[src/rtl/traffic_pkg.sv]
// Shared light codes, phase enum and light decode helpers for the traffic
// phase scheduler.
package traffic_pkg;

   localparam logic [1:0] GREEN  = 2'b00;
   localparam logic [1:0] YELLOW = 2'b01;
   localparam logic [1:0] RED    = 2'b10;

   typedef enum logic [2:0] {
      A_GRN  = 3'd0,
      A_YEL  = 3'd1,
      RED_AB = 3'd2,
      B_GRN  = 3'd3,
      B_YEL  = 3'd4,
      RED_BA = 3'd5,
      WALK   = 3'd6
   } phase_t;

   function automatic logic [1:0] light_a(input phase_t p);
      case (p)
         A_GRN:   return GREEN;
         A_YEL:   return YELLOW;
         default: return RED;
      endcase
   endfunction

   function automatic logic [1:0] light_b(input phase_t p);
      case (p)
         B_GRN:   return GREEN;
         B_YEL:   return YELLOW;
         default: return RED;
      endcase
   endfunction

endpackage

[src/rtl/phase_timer.sv]
// Dwell counter: clears on phase entry, counts once per cycle and optionally
// holds at SAT_VAL (used while a green phase rests).
module phase_timer #(
   parameter int             W       = 8,
   parameter logic [W-1:0]   SAT_VAL = '1
) (
   input  logic         clk,
   input  logic         reset_n,
   input  logic         clear,
   input  logic         sat,
   output logic [W-1:0] count
);

   logic [W-1:0] count_q, count_d;

   // Next count: clear wins, then saturation hold, else increment.
   always_comb begin
      count_d = count_q + 1'b1;
      if (clear) begin
         count_d = '0;
      end else if (sat && (count_q == SAT_VAL)) begin
         count_d = count_q;
      end
   end

   // Counter register.
   always_ff @(posedge clk or negedge reset_n) begin
      if (!reset_n) begin
         count_q <= '0;
      end else begin
         count_q <= count_d;
      end
   end

   assign count = count_q;

endmodule

[src/rtl/traffic_phase_scheduler.sv]
// Two-road traffic light phase scheduler with optional pedestrian walk phase.
// Define TRAFFIC_PED_WALK_EN to build the pedestrian feature (WALK phase,
// pending request flag); without it ped_req is ignored and walk is 0.
// All outputs are registered copies of the decode of the next phase.
module traffic_phase_scheduler
   import traffic_pkg::*;
#(
   parameter int GREEN_MIN  = 4,
   parameter int GREEN_MAX  = 8,
   parameter int YELLOW_CYC = 2,
   parameter int ALLRED_CYC = 1,
   parameter int WALK_CYC   = 3
) (
   input  logic       clk,
   input  logic       reset_n,
   input  logic       ta,
   input  logic       tb,
   input  logic       ped_req,
   output logic [1:0] la,
   output logic [1:0] lb,
   output logic       walk,
   output phase_t     phase,
   output logic       phase_start
);

   // Counter only has to reach the longest phase length minus one.
   localparam int M1   = (GREEN_MAX > YELLOW_CYC) ? GREEN_MAX : YELLOW_CYC;
   localparam int M2   = (ALLRED_CYC > WALK_CYC) ? ALLRED_CYC : WALK_CYC;
   localparam int MAXD = (M1 > M2) ? M1 : M2;
   localparam int CW   = (MAXD < 2) ? 1 : $clog2(MAXD);

   localparam logic [CW-1:0] G_MIN_C  = CW'(GREEN_MIN - 1);
   localparam logic [CW-1:0] G_MAX_C  = CW'(GREEN_MAX - 1);
   localparam logic [CW-1:0] YEL_END  = CW'(YELLOW_CYC - 1);
   localparam logic [CW-1:0] RED_END  = CW'(ALLRED_CYC - 1);
   localparam logic [CW-1:0] WALK_END = CW'(WALK_CYC - 1);

   phase_t          phase_q, phase_d;
   logic [1:0]      la_q, lb_q;
   logic            start_q;
   logic [CW-1:0]   count;
   logic            phase_chg;
   logic            in_green;
   logic            ped_go;     // pending request diverts all-red into WALK
   logic            walk_to_b;  // WALK returns to B_GRN (entered from RED_AB)

   assign phase_chg = (phase_d != phase_q);
   assign in_green  = (phase_q == A_GRN) || (phase_q == B_GRN);

   phase_timer #(
      .W       (CW),
      .SAT_VAL (G_MAX_C)
   ) u_timer (
      .clk     (clk),
      .reset_n (reset_n),
      .clear   (phase_chg),
      .sat     (in_green),
      .count   (count)
   );

   // Next-phase selection from dwell count, sensors and pending walk.
   always_comb begin
      phase_d = phase_q;
      case (phase_q)
         A_GRN:  if (tb && (count >= G_MIN_C) && (!ta || (count == G_MAX_C))) phase_d = A_YEL;
         A_YEL:  if (count == YEL_END) phase_d = RED_AB;
         RED_AB: if (count == RED_END) phase_d = ped_go ? WALK : B_GRN;
         B_GRN:  if (ta && (count >= G_MIN_C) && (!tb || (count == G_MAX_C))) phase_d = B_YEL;
         B_YEL:  if (count == YEL_END) phase_d = RED_BA;
         RED_BA: if (count == RED_END) phase_d = ped_go ? WALK : A_GRN;
         WALK:   if (count == WALK_END) phase_d = walk_to_b ? B_GRN : A_GRN;
         default: phase_d = A_GRN;
      endcase
   end

   // Phase register and registered output decode.
   always_ff @(posedge clk or negedge reset_n) begin
      if (!reset_n) begin
         phase_q <= A_GRN;
         la_q    <= GREEN;
         lb_q    <= RED;
         start_q <= 1'b0;
      end else begin
         phase_q <= phase_d;
         la_q    <= light_a(phase_d);
         lb_q    <= light_b(phase_d);
         start_q <= phase_chg;
      end
   end

`ifdef TRAFFIC_PED_WALK_EN
   logic pend_q, pend_d;
   logic ret_b_q, ret_b_d;
   logic walk_q;
   logic walk_entry;

   assign walk_entry = (phase_d == WALK) && (phase_q != WALK);

   // A new request in the entry cycle survives the clear, so set wins.
   always_comb begin
      pend_d  = ped_req | (pend_q & ~walk_entry);
      ret_b_d = ret_b_q;
      if (walk_entry) ret_b_d = (phase_q == RED_AB);
   end

   // Pedestrian state and walk output register.
   always_ff @(posedge clk or negedge reset_n) begin
      if (!reset_n) begin
         pend_q  <= 1'b0;
         ret_b_q <= 1'b0;
         walk_q  <= 1'b0;
      end else begin
         pend_q  <= pend_d;
         ret_b_q <= ret_b_d;
         walk_q  <= (phase_d == WALK);
      end
   end

   assign ped_go    = pend_q;
   assign walk_to_b = ret_b_q;
   assign walk      = walk_q;
`else
   logic unused_ped;
   assign unused_ped = ped_req;
   assign ped_go     = 1'b0;
   assign walk_to_b  = 1'b0;
   assign walk       = 1'b0;
`endif

   assign la          = la_q;
   assign lb          = lb_q;
   assign phase       = phase_q;
   assign phase_start = start_q;

endmodule

[config.mk]
export PLATFORM = ihp-sg13g2
export DESIGN_NAME = traffic_phase_scheduler
export DESIGN_NICKNAME = d
export VERILOG_FILES = /design/src/rtl/traffic_pkg.sv /design/src/rtl/phase_timer.sv /design/src/rtl/traffic_phase_scheduler.sv
export SDC_FILE = /design/constraint.sdc
export NUM_CORES = 1
export LEC_CHECK = 0
export BUFFER_PORTS_ARGS = -buffer_cell sg13g2_buf_2
export CAP_MARGIN = 40
export CORE_AREA = 35 35 98 101
export DETAILED_ROUTE_END_ITERATION = 10
export DIE_AREA = 0 0 133 136
export GPL_TIMING_DRIVEN = 0
export PLACE_DENSITY = 0.53
export SLEW_MARGIN = 20
export SYNTH_ARGS = -nofsm -noshare
export SYNTH_HDL_FRONTEND = slang
export SYNTH_SLANG_ARGS = --single-unit
[constraint.sdc]
create_clock -name clk -period 1.4 [get_ports clk]
set_input_delay 0.21 -clock clk [delete_from_list [all_inputs] [get_ports clk]]
set_output_delay 0.21 -clock clk [all_outputs]
set_load 0.05 [all_outputs]
[ihp-sg13g2_excerpts/config.mk]
# Some lines of ihp-sg13g2/config.mk
# The design's config.mk overrides what is set with ?=.
export DONT_USE_CELLS += \
sg13g2_lgcp_1 \
sg13g2_sighold \
sg13g2_slgcp_1 \
sg13g2_dfrbp_2
export IO_PLACER_V ?= Metal2
export IO_PLACER_H ?= Metal3
export CORE_MARGIN ?= 17.5
export PLACE_DENSITY ?= 0.65
export MIN_ROUTING_LAYER    ?= Metal2
export MAX_ROUTING_LAYER    ?= Metal5
[ihp-sg13g2_excerpts/tech.lef]
# Some lines of ihp-sg13g2/lef/sg13g2_tech.lef
LAYER Metal1
  TYPE ROUTING ;
  DIRECTION HORIZONTAL ;
  PITCH 0.42 ;
  WIDTH 0.16 ;
END Metal1
LAYER Metal2
  TYPE ROUTING ;
  DIRECTION VERTICAL ;
  PITCH 0.48 ;
  WIDTH 0.20 ;
END Metal2
LAYER Metal3
  TYPE ROUTING ;
  DIRECTION HORIZONTAL ;
  PITCH 0.42 ;
  WIDTH 0.20 ;
END Metal3
LAYER Metal4
  TYPE ROUTING ;
  DIRECTION VERTICAL ;
  PITCH 0.48 ;
  WIDTH 0.20 ;
END Metal4
LAYER Metal5
  TYPE ROUTING ;
  DIRECTION HORIZONTAL ;
  PITCH 0.42 ;
  WIDTH 0.20 ;
END Metal5
# Some lines of ihp-sg13g2/lef/sg13g2_stdcell.lef
SITE CoreSite
  CLASS CORE ;
  SIZE 0.48 BY 3.78 ;
END CoreSite
[ihp-sg13g2_excerpts/setRC.tcl]
# Some lines of ihp-sg13g2/setRC.tcl
# kohm/um and pF/um, for estimates until the routed wires are extracted.
set_layer_rc -layer Metal2 -resistance 2.53519E-03 -capacitance 1.69121E-04
set_layer_rc -layer Metal3 -resistance 1.54329E-03 -capacitance 1.82832E-04
set_layer_rc -layer Metal4 -resistance 6.31424E-04 -capacitance 1.66454E-04
set_layer_rc -layer Metal5 -resistance 6.84051E-04 -capacitance 8.57431E-05
set_wire_rc -signal -resistance 2.07259E-03 -capacitance 1.73072E-04
set_wire_rc -clock -resistance 2.48603E-03 -capacitance 1.44812E-04
[ihp-sg13g2_excerpts/cells.lib]
/* An excerpt, not the whole library; the values are those that the flow read. It holds, for a
   selection of cell families, the type with the most instances after synthesis of the first run. It
   also covers part of the worst setup path after synthesis of the first run. Some of that path's
   arcs have their delay table, with only the index points near the path's slews and loads. Of an
   arc's conditions, only those that set its delay on the path are kept. Other cells, attributes and
   tables are omitted. */
/* ihp-sg13g2/lib/sg13g2_stdcell_typ_1p20V_25C.lib */
library (sg13g2_stdcell_typ_1p20V_25C) {
  delay_model : table_lookup;
  capacitive_load_unit (1,pf);
  leakage_power_unit : "1pW";
  time_unit : "1ns";
  voltage_unit : "1V";
  nom_temperature : 25;
  nom_voltage : 1.2;
  operating_conditions (sg13g2_stdcell_typ_1p20V_25C) {
    process : 1;
    temperature : 25;
    voltage : 1.2;
  }
  lu_table_template (TIMING_DELAY_7x7ds1) {
    variable_1 : input_net_transition;
    variable_2 : total_output_net_capacitance;
  }
  cell (sg13g2_a22oi_1) {
    area : 10.8486;
    pin (Y) {
      direction : "output";
      function : "!((A1*A2)+(B1*B2))";
      timing () {
        related_pin : "B2";
        timing_sense : negative_unate;
        timing_type : combinational;
        when : "(A1 * !A2)";
        cell_fall (TIMING_DELAY_7x7ds1) {
          index_1 ("0.0186, 0.0966, 0.174, 0.3294");
          index_2 ("0.001, 0.0234");
          values ( \
            "0.0346027, 0.128508", \
            "0.0598503, 0.170419", \
            "0.0741788, 0.206527", \
            "0.0935818, 0.263053" \
          );
        }
      }
    }
    pin (A1) {
      direction : "input";
      capacitance : 0.00310361;
    }
    pin (A2) {
      direction : "input";
      capacitance : 0.00309569;
    }
    pin (B1) {
      direction : "input";
      capacitance : 0.00303787;
    }
    pin (B2) {
      direction : "input";
      capacitance : 0.00301539;
    }
  }
  cell (sg13g2_dfrbpq_1) {
    area : 48.9888;
    cell_leakage_power : 510.516;
    pin (Q) {
      direction : "output";
      function : "IQ";
      timing () {
        related_pin : "CLK";
        timing_sense : non_unate;
        timing_type : rising_edge;
        cell_rise (TIMING_DELAY_7x7ds1) {
          index_1 ("0.0186, 0.0966");
          index_2 ("0.0648, 0.108, 0.18");
          values ( \
            "0.336742, 0.456284, 0.655461", \
            "0.374646, 0.494267, 0.693571" \
          );
        }
      }
    }
    pin (CLK) {
      direction : "input";
      capacitance : 0.00276968;
    }
    pin (D) {
      direction : "input";
      capacitance : 0.00141962;
    }
    pin (RESET_B) {
      direction : "input";
      capacitance : 0.00508666;
    }
    ff (IQ,IQN) {
      clear : "RESET_B'";
      clocked_on : "CLK";
      next_state : "D";
    }
  }
  cell (sg13g2_mux2_2) {
    area : 19.9584;
    pin (X) {
      direction : "output";
      function : "(!S*A0)+(S*A1)";
      timing () {
        related_pin : "S";
        timing_sense : positive_unate;
        timing_type : combinational;
        when : "(!A0 * A1)";
        cell_fall (TIMING_DELAY_7x7ds1) {
          index_1 ("0.0186, 0.0966, 0.174");
          index_2 ("0.001, 0.0468, 0.078");
          values ( \
            "0.129359, 0.208098, 0.245825", \
            "0.16078, 0.239513, 0.277549", \
            "0.184982, 0.264767, 0.302877" \
          );
        }
      }
    }
    pin (A0) {
      direction : "input";
      capacitance : 0.00277208;
    }
    pin (A1) {
      direction : "input";
      capacitance : 0.00287527;
    }
    pin (S) {
      direction : "input";
      capacitance : 0.00504218;
    }
  }
  cell (sg13g2_nor2_1) {
    area : 7.2576;
    cell_leakage_power : 82.9235;
    pin (Y) {
      direction : "output";
      function : "!(A+B)";
    }
    pin (A) {
      direction : "input";
      capacitance : 0.00304068;
    }
    pin (B) {
      direction : "input";
      capacitance : 0.00291906;
    }
  }
  cell (sg13g2_nor2b_2) {
    area : 12.7008;
    pin (Y) {
      direction : "output";
      function : "!(A+!B_N)";
      timing () {
        related_pin : "B_N";
        timing_sense : positive_unate;
        timing_type : combinational;
        cell_rise (TIMING_DELAY_7x7ds1) {
          index_1 ("0.0966, 0.174, 0.3294");
          index_2 ("0.001, 0.0468");
          values ( \
            "0.116584, 0.252127", \
            "0.14183, 0.278166", \
            "0.178896, 0.316831" \
          );
        }
      }
    }
    pin (A) {
      direction : "input";
      capacitance : 0.00567165;
    }
    pin (B_N) {
      direction : "input";
      capacitance : 0.00268047;
    }
  }
  cell (sg13g2_nor3_2) {
    area : 16.3296;
    pin (Y) {
      direction : "output";
      function : "!(A+B+C)";
      timing () {
        related_pin : "C";
        timing_sense : negative_unate;
        timing_type : combinational;
        cell_fall (TIMING_DELAY_7x7ds1) {
          index_1 ("0.0186, 0.0966, 0.174, 0.3294");
          index_2 ("0.001, 0.0468");
          values ( \
            "0.0219158, 0.0750388", \
            "0.0433905, 0.121461", \
            "0.0543906, 0.156197", \
            "0.0677191, 0.208145" \
          );
        }
      }
    }
    pin (A) {
      direction : "input";
      capacitance : 0.00575969;
    }
    pin (B) {
      direction : "input";
      capacitance : 0.0057518;
    }
    pin (C) {
      direction : "input";
      capacitance : 0.00557185;
    }
  }
  cell (sg13g2_o21ai_1) {
    area : 9.072;
    cell_leakage_power : 126.64;
    pin (Y) {
      direction : "output";
      function : "!((A1+A2)*B1)";
      timing () {
        related_pin : "A2";
        timing_sense : negative_unate;
        timing_type : combinational;
        cell_rise (TIMING_DELAY_7x7ds1) {
          index_1 ("0.0186, 0.0966");
          index_2 ("0.001, 0.0234, 0.039");
          values ( \
            "0.0584838, 0.216364, 0.323736", \
            "0.0878974, 0.251992, 0.359716" \
          );
        }
      }
    }
    pin (A1) {
      direction : "input";
      capacitance : 0.00337155;
    }
    pin (A2) {
      direction : "input";
      capacitance : 0.0033406;
    }
    pin (B1) {
      direction : "input";
      capacitance : 0.00320963;
    }
  }
}
Word level (Yosys, flattened, before mapping)
Index checks and enable logic that the tools add are counted.
- register bits after elaboration: 11
- input bits: 5
- output and inout bits: 9
- reduce and logical (&&, ||, !) cells: 13
- mux-type cells: 12
- add/sub/neg operators: 1
- equality and inequality tests: 14
- magnitude comparators: 1
- operators by type and width (kind ; number):
    $mux 3 ; 9
    $pmux 3 s7 ; 1
    $eq 3x3->1 const B ; 5
    $eq 3x2->1 const B ; 4
    $eq 3x1->1 const B ; 3
    $logic_not 3->1 ; 3
    $pmux 2 s2 ; 2
    $logic_and 1x1->1 ; 5
    $add 3x1->3 const B ; 1
    $ge 3x2->1 const B ; 1
    $logic_or 1x1->1 ; 3
    $ne 3x3->1 ; 1
    $logic_not 1->1 ; 2
    $ne 2x2->1 const B ; 1

Logic depth before layout (Yosys ltp)
Gate-level depths: netlist of the first run.
- depth in word-level cells: 7
- depth in mapped cells: 7
- depth with buffers taken out: 6

Hierarchy
Synthesis of the first run repeated with hierarchy kept, for this count alone.
- cells, all modules: 77
- area total of the unflattened synthesis: 1159.3 um^2
- modules (own cells, without submodules) (module ; area an instance (um^2) ; instances ; cells an instance):
    traffic_phase_scheduler ; 905.3 ; 1 ; 64
    phase_timer ; 254.0 ; 1 ; 13

Worst setup path after synthesis of the first run
Ideal clock, no wire load.
- path type: register -> register
- from: reg phase_q[1], in the netlist phase[1]
- to: reg u_timer.count_q[1], in the netlist u_timer.count[1]
- arrival time: 1.094 ns
- period minus slack after synthesis: 1.220 ns
- setup slack: 0.180 ns
- required time: 1.274 ns
- cell stages (with the launch flop): 7
- path through: dfrbpq_1 > nor2b_2 > a22oi_1 > o21ai_1 > nor3_2 > mux2_2 > nor3_2
- longest elaborated chain between the ends: 4
- elaborated cells on any way between the ends: 20
- RTL lines (element ; line ; text):
    from (decl) ; traffic_phase_scheduler.sv:38 ; phase_t phase_q, phase_d;
    from (signal assigned) ; traffic_phase_scheduler.sv:84 ; phase_q <= phase_d;
    $eq 3x3->1, or another cell as far along ; traffic_phase_scheduler.sv:64 ; case (phase_q)
    $pmux 3 s7 ; traffic_phase_scheduler.sv:64 ;
    $ne 3x3->1 * ; traffic_phase_scheduler.sv:47 ; assign phase_chg = (phase_d != phase_q);
    named net phase_chg ; traffic_phase_scheduler.sv:42 ; logic phase_chg;
    $ne 2x2->1 (no line) or $mux 3 (tied branches) ; - ;
    to (signal assigned) ; phase_timer.sv:31 ; count_q <= count_d;
    to (decl) ; phase_timer.sv:14 ; logic [W-1:0] count_q, count_d;
The timed path passes the listed nets; every way through them passes the cells marked *.
A chain may end at the register's enable or synchronous reset.

Worst setup path in the final report of the first run
Same ends and word-level chain as after synthesis.

Use of the excerpt's cells after synthesis of the first run
- cells by type (library cell ; number ; area of all instances (um^2)):
    dfrbpq_1 ; 11 ; 538.9
    nor2_1 ; 9 ; 65.3
    o21ai_1 ; 8 ; 72.6
    nor3_2 ; 3 ; 49.0
    nor2b_2 ; 2 ; 25.4
    a22oi_1 ; 2 ; 21.7
    mux2_2 ; 1 ; 20.0
    other types (16) ; 41 ; 364.7
    all cells ; 77 ; 1157.5

Slew, load and delay along the worst setup path after synthesis of the first run
Ideal clock, no wire load.
- path type: register -> register
- launch clock arrival: 0.0000 ns
- arcs (library cell ; pins ; edge in and out ; slew at the input (ns) ; load (pF) ; cell delay (ns)):
    dfrbpq_1 ; CLK -> Q ; rise -> rise ; 0.0000 ; 0.0798 ; 0.3692
    nor2b_2 ; B_N -> Y ; rise -> rise ; 0.3291 ; 0.0120 ; 0.2120
    a22oi_1 ; B2 -> Y ; rise -> fall ; 0.0989 ; 0.0032 ; 0.0710
    o21ai_1 ; A2 -> Y ; fall -> rise ; 0.0622 ; 0.0087 ; 0.1306
    nor3_2 ; C -> Y ; rise -> fall ; 0.1259 ; 0.0078 ; 0.0605
    mux2_2 ; S -> X ; fall -> fall ; 0.0477 ; 0.0159 ; 0.1667
    nor3_2 ; A -> Y ; fall -> rise ; 0.0562 ; 0.0014 ; 0.0838
- arrival time: 1.0936 ns
- required time: 1.2736 ns
- setup slack: 0.1799 ns

==> results of run 1 <==
## metal layers
layer | global-route usage, % | wire (um)
Metal2 | 4.03 | 1140
Metal3 | 2.93 | 1080
Metal4 | 0 | 32
Metal5 | 0 | 0
## what timing repair did
action | CTS | global route
resized for setup | 0 | 1
endpoints found under the setup margin | 0 | 3
endpoints found under the hold margin | 0 | 0
## power by group through the flow
stage	logic, uW	registers [uW]	clock network [uW]
final	689	666	110
after global routing	766	675	123
after CTS	705	666	113
after detailed placement	703	674	0
after global placement	653	707	0
after floorplan	397	794	0
## logic make-up after synthesis
| kind of cell | Yosys count | share of synthesized area, % |
|---|---|---|
| compound gates | 15 | 12.1 |
| buf+inv | 10 | 6.43 |
| mux | 2 | 3.29 |
| other cells | 1 | 0.627 |
| flops | 11 | 46.6 |
| simple gates | 38 | 31.0 |
## layout by cell type (no fill, tap or decap), types with 4 or more instances in the layout
cell type	count
buf_1	4
inv_1	9
a21oi_1	5
dfrbpq_1	11
nand2_1	7
o21ai_1	8
buf_2	15
nor2_1	9
## through the flow
stage               hold WS [ps]  cell area, um^2  utilization, %  power (uW)  setup WS (ps)
CTS                          246             1320            34.7        1480           73.9
global route                 239             1320            34.7        1560           22.8
finish                       248             1320            34.7        1470            132
global placement             385             1260            33.1        1360            169
detailed placement           357             1290            33.8        1380           97.4
floorplan                    307             1160               -        1190            180
## final timing paths
kind                            startpoint                to  slack (ps)  cells after the start
worst min register to register    phase[1]             la[1]         380                      2
min in group clk                        tb          phase[2]         380                      4
worst min-delay path               reset_n          phase[2]         250                      1
worst max register to register    phase[1]  u_timer.count[1]         130                      7
max in group asynchronous          reset_n             lb[0]         880                      2
worst max-delay path              phase[1]  u_timer.count[1]         130                      7
## state kept, by name, indices dropped and copies added (netlist names)
name / count
phase: 3
phase_start: 1
lb: 2
u_timer.count: 3
la: 2
## final cells by class
cell class / instances / area, um^2 / share of cell area (%)
inverters: 8 / 43.5 / 3.30
multi-input cells: 55 / 537 / 40.7
tie cells: 1 / 7.26 / 0.549
repair buffers: 15 / 131 / 9.89
clock inverters: 1 / 5.44 / 0.412
flip-flops and latches: 11 / 539 / 40.8
plain buffers: 2 / 30.8 / 2.34
clock buffers: 3 / 27.2 / 2.06
## worst max-delay path, cell delays in order, from the launching register on
cell	delay, ps
dfrbpq_1	220
buf_1	180
nor2b_2	180
a22oi_1	70
o21ai_1	150
nor3_2	70
mux2_2	180
nor3_2	100
==> results.txt, run 1 <==
For the worst setup path, the data arrival time is 1310 ps. Entering global routing, the biggest net connects 9 pins. The highest net fanout along the worst path was 8. The final standard cell count with taps included and fillers excluded was 96. The post-synthesis cell type count is 23.

Shortest clock period the worst path allows after layout: 1270 ps. The clock net in this run drives a total of 11 sinks. The number of DRC violations after detailed-routing iteration 0 was 14. Total iterations of the first detailed-routing run: 4. The final critical path takes up 90.6% of the cycle. During I/O placement, the number of pins put on the boundary was 14.

The leading register cell type out of synthesis was dfrbpq_1. The tool flagged a number of max-cap violations equal to 0. For this run, the register share of the synthesized area comes to 46.6%. The fraction of layout cells with a size suffix above 1 is 24.0%, and the relative contribution of combinational cells to total power is 47.1%. In the synthesized netlist, the cells that appear most often are 11 x dfrbpq_1, 9 x nor2_1, 8 x inv_1, 8 x o21ai_1, 7 x nand2_1.

For the worst-skew pair, the clock arrives at the later sink with an insertion delay of 170 ps. The power per standard cell area came out at 1110 nW/um^2. Cell internal power was estimated by the tool at 906 uW. Dividing the detail-routed wire length by the instance count gives 23.4 um. The logs give 559 uW for the net switching power figure and 1 for the number of levels the H-tree was split into. The flop and latch count out of synthesis is 11. Most frequently used cell type in the post-synthesis netlist: dfrbpq_1. The number of max-fanout violations in the final report was 0; the count of pins over their slew limit was 0. After clock tree synthesis, the flow added hold-fix buffers numbering 0. Across the routed clock network, the largest skew measured is 0.876 ps. The largest area contributor in the synthesized netlist was dfrbpq_1. After floorplanning, the core was sized to cover 3800 um^2. Setup repair after global routing left no endpoint under its margin. The critical path is of the flip-flop to flip-flop type. TritonCTS built the clock tree. The worst ir drop on vdd is 4.90 mV, and the clock slew at the register clock pins of the worst setup and hold paths is 60 ps.

The total number of vias was 554; the floorplan die height was 136 um. Routability-driven placement finished with a final weighted congestion of 0.466. The DRC violation count after routing is 0. Dividing the synthesized area by the synthesized cell count gives 15.0 um^2.

The final setup violation count came out at 0. The wire-length estimate of the detail-placed layout is 1830 um. Global routing consumed, over all layers together, 1.71% of the routing resources.

Counting every net in the synthesized netlist gives 82. For this configuration, the core starts out at a cell density of 30.4%. The maximum clock rate is 0.789 GHz. Summed over all cells, the static leakage comes to 0.159 uW.

Total clock buffers created by CTS: 3. The area growth from synthesis to layout is 14.1%. By area the synthesized netlist is led by dfrbpq_1 47%, o21ai_1 6.3%, nor2_1 5.6%. The synthesized netlist cell count came out at 77.

The path class of the tightest hold or removal check is primary input to async pin. The number of global-route vias before repair was 546; the count of fill cells added during filler insertion was 260. In this run the post-CTS setup repair buffer count came out at 0. In the routed layout, each cell is associated on average with a via count of 5.77.

The setup TNS was 0 ps; the yosys synthesis warning count was 1. In this run the biggest area consumer among cell types represents 46.6% of the synthesized area. The logs give 0 for the sum of overflow across all layers after global routing and 1440 ps for the data required time of the critical path. The tools report the root buffer cell as buf_2. STA classifies the critical path startpoint as a flip-flop.

The flow ran to the end, and the final reports show no timing, DRC or antenna violations. Summing every instance area after synthesis gives 1160 um^2. The initial antenna violation count is 0, and the antenna violation net count after detailed routing is 0. The worst setup path is captured at a flip-flop. The area of the die came out at 18100 um^2. The largest buffer count on any clock path was 2; the number of instances in the placed design was 92. The clock network accounts for 7.5% of the total power. The routed design has 2250 um of wire. Cell row count: 16. Across the placement rows, the number of tap cells is 0. The logs give 0 for the count of final hold-check violations and 102 for the count of nets after finishing. The number of I/O port buffers is 11. The run gives 91.7% as the worst slew margin relative to its limit. The transition at the pin with the smallest max-transition slack came out at 208 ps. Sequential cells account for 45.5% of the total power. The first global-routing pass estimated 3380 um of wire. The floorplan step set the die width to 133 um. 0 antenna diodes ended up in the layout. The switching share of power is 38.2%.
Note: power is estimated with default switching activity, not from simulation.
==> run 2: changes to the inputs <==
--- a/config.mk
+++ b/config.mk
@@ -7,11 +7,14 @@
 export LEC_CHECK = 0
 export BUFFER_PORTS_ARGS = -buffer_cell sg13g2_buf_2
 export CAP_MARGIN = 40
+export CELL_PAD_IN_SITES_DETAIL_PLACEMENT = 1
+export CELL_PAD_IN_SITES_GLOBAL_PLACEMENT = 1
 export CORE_AREA = 35 35 98 101
+export CTS_CLUSTER_DIAMETER = 50
 export DETAILED_ROUTE_END_ITERATION = 10
 export DIE_AREA = 0 0 133 136
 export GPL_TIMING_DRIVEN = 0
-export PLACE_DENSITY = 0.53
+export PLACE_DENSITY = 0.64
 export SLEW_MARGIN = 20
 export SYNTH_ARGS = -nofsm -noshare
 export SYNTH_HDL_FRONTEND = slang
==> constraint.sdc (replaced) <==
create_clock -name clk -period 1.35 [get_ports clk]
set_input_delay 0.2025 -clock clk [delete_from_list [all_inputs] [get_ports clk]]
set_output_delay 0.2025 -clock clk [all_outputs]
set_load 0.05 [all_outputs]
==> run 2 against run 1 <==
Worst setup slack lost 50 ps. Non-clock buffer count is the same. Sequential share of layout area increased by 0.19 points. Highest routed layer unchanged. Clock power about the same.
==> results.txt, run 2 (synthesis gave the netlist of run 1 again) <==
The run finished with clean final reports. The run gives 0.789 GHz as the maximum clock rate. The tools report the total iterations of the first detailed-routing run as 4. The internal portion of the total power is 951 uW.

The dominant cell type by count on the critical path is nor3_2. The highest layer touched by signal routing is Metal4. Element type at the critical path start: a flip-flop. In the routed layout, each cell is associated on average with a via count of 5.89. The floorplan die height is 136 um, and the power per standard cell area is 1160 nW/um^2.

The initial utilization of the core area, before any placement, comes to 30.4%. The largest single stage delay on the critical path is 240 ps. Global-route usage over all layers: 1.80%.

The post-route netlist has 28.1% of its cells at a drive strength greater than 1. The repair_antennas step left the layout with diodes totalling 0. For the count of pins over their slew limit, the log shows 0. Once detail routing completed, the nets flagged for antenna violations numbered 0. The highest net fanout along the worst path is 8.

Entering global routing, the biggest net connects 9 pins. Post-CTS timing repair inserted 0 buffers for setup. The tools report the worst slew margin relative to its limit as 91.3%. The tools report the worst ir drop on vdd as 2.85 mV. The area growth from synthesis to layout is 14.7%. The largest buffer count on any clock path came out at 2. The endpoint type of the worst setup path is a flip-flop. The critical path goes through buf_8, buf_2, nor2b_2, a22oi_1, o21ai_1, nor3_2, mux2_2, nor3_2. The number of max-fanout violations in the final report was 0. On the critical path the largest part of the delay comes from simple AND/OR/NAND/NOR gates. The tools report the wire length on Metal3 as 1140 um. The path class of the tightest hold or removal check is primary input to async pin. Once the clock tree was built, the resizer swapped 0 gates to a different size.

Among all stages on the critical path, the largest delay is contributed by mux2_2. At the worst endpoint, the arrival time is 1310 ps. The area of the die was 18100 um^2; the number of hold buffers added after CTS was 0. Combinational logic is responsible for 47.8% of the overall power. For this design the top-level I/O count stands at 14. The combined area of the multi-input logic cells was 537 um^2; the final routed wire length divided by cell count was 25.0 um. The final design utilization is 34.9%, and the total placed instance area is 1290 um^2. At the end of the flow, the number of nets in the layout was 102. The switching share of power came out at 38.4%.

The first-pass GRT wire length was 3610 um. For this block, the routed nets add up to 2400 um of wire. The path type of the worst setup path is flip-flop to flip-flop. Clock tree synthesis selected as its root buffer the cell buf_2.

Sum of overflow across all layers after global routing: 0. The run gives 3 as the total clock buffers created by CTS. The logs give 96 for the final standard cell count with taps included and fillers excluded and 45.0% for the sequential share of power. The top cell types in the final layout, fill and taps aside, are 16 x buf_2, 9 x nor2_1, 9 x inv_1. The clock latency on the worst-skew pair is 170 ps, and the number of I/O port buffers is 11. Summed over all failing endpoints, the final setup total negative slack is 0 ps.

Of the available clock period, the critical path in the final layout requires 93.9%. The share of total power in the clock network came out at 7.3%. The floorplan step set the die width to 133 um.

The congestion estimate from routability-driven global placement came to 0.464. The static power due to leakage is 0.152 uW, and the shortest clock period the worst path allows after layout is 1270 ps. Summing all flip-flop and latch instances after layout gives 544 um^2. The final hold slack is 233 ps, and the count of fill cells added during filler insertion is 285.

For this block, the via count after detailed routing is 565. The initial antenna violation count is 0, and the transition at the pin with the smallest max-transition slack is 219 ps. The net switching power figure is 593 uW. The count of final hold-check violations is 0. Including well taps, the total number of placed cells is 92. The post-route standard cell area excluding fillers was 1330 um^2; the number of DRC violations after detailed-routing iteration 0 was 15. The design received a total of 0 well taps at floorplan. Detailed placement ended at an HPWL of 1890 um. Detailed routing placed a total of 60 um of wire on Metal4. In this run the standard cell core region covers 3800 um^2.

The initialized floorplan defines 16 standard-cell rows. The number of levels the H-tree was split into was 1; the final setup violation count was 0. The commonest non-fill, non-tap cell in the layout was buf_2. Clock slew at the register clock pins of the worst setup and hold paths: 60 ps. Reported max-cap violation count: 0. The buffers plus inverters on the worst setup path is 2, and the data required time of the critical path is 1400 ps. The number of global-route vias before repair came out at 593. TritonCTS built the clock tree. The Metal2 routed wirelength after detailed routing came out at 1190 um. The tools report the clock skew as 3.15 ps. The DRC violation count after routing was 0. The tree built by TritonCTS fans out to 11 sinks.
run 2: cell types whose count changed in the layout (fill, tap and decap cells not counted):
cell / before / now
dfrbpq_1: 11 / 8
buf_2: 15 / 16
dfrbpq_2: 0 / 3
buf_1: 4 / 3
run 2: final timing paths:
path,start,end,slack (ps),cells after the start
setup / recovery,phase[2],u_timer.count[1],80,8
hold / removal,reset_n,phase[0],230,1
setup reg to reg,phase[2],u_timer.count[1],80,8
hold reg to reg,u_timer.count[0],u_timer.count[0],350,1
max in group asynchronous,reset_n,lb[0],830,2
min in group clk,u_timer.count[0],u_timer.count[0],350,1
run 2: metal layers:
| layer | up-vias | GRT usage, % |
|---|---|---|
| Metal1 | 303 | - |
| Metal4 | 0 | 0.228 |
| Metal2 | 249 | 3.88 |
| Metal3 | 13 | 3.19 |
| Metal5 | - | 0 |
run 2: layout make-up:
class / instances / share of cell area (%)
inverter: 8 / 3.28
multi-input combinational: 55 / 40.4
clock inverter: 1 / 0.410
tie: 1 / 0.546
clock buffer: 3 / 2.05
timing repair buffer: 15 / 9.97
sequential: 11 / 41.0
buffer: 2 / 2.32
run 2: power by group through the flow:
stage / sequential (uW) / combinational [uW] / clock [uW]
3_5_place_dp: 698 / 737 / 0
5_1_grt: 707 / 817 / 129
3_3_place_gp: 733 / 679 / 0
6_report: 694 / 737 / 112
4_1_cts: 690 / 740 / 118
2_1_floorplan: 823 / 411 / 0
run 2: metrics by stage:
stage          setup slack (ps)  total power [uW]
2_1_floorplan               130              1230
3_3_place_gp                102              1410
3_5_place_dp               47.0              1440
4_1_cts                    20.8              1550
5_1_grt                   -3.28              1650
6_report                   81.9              1540
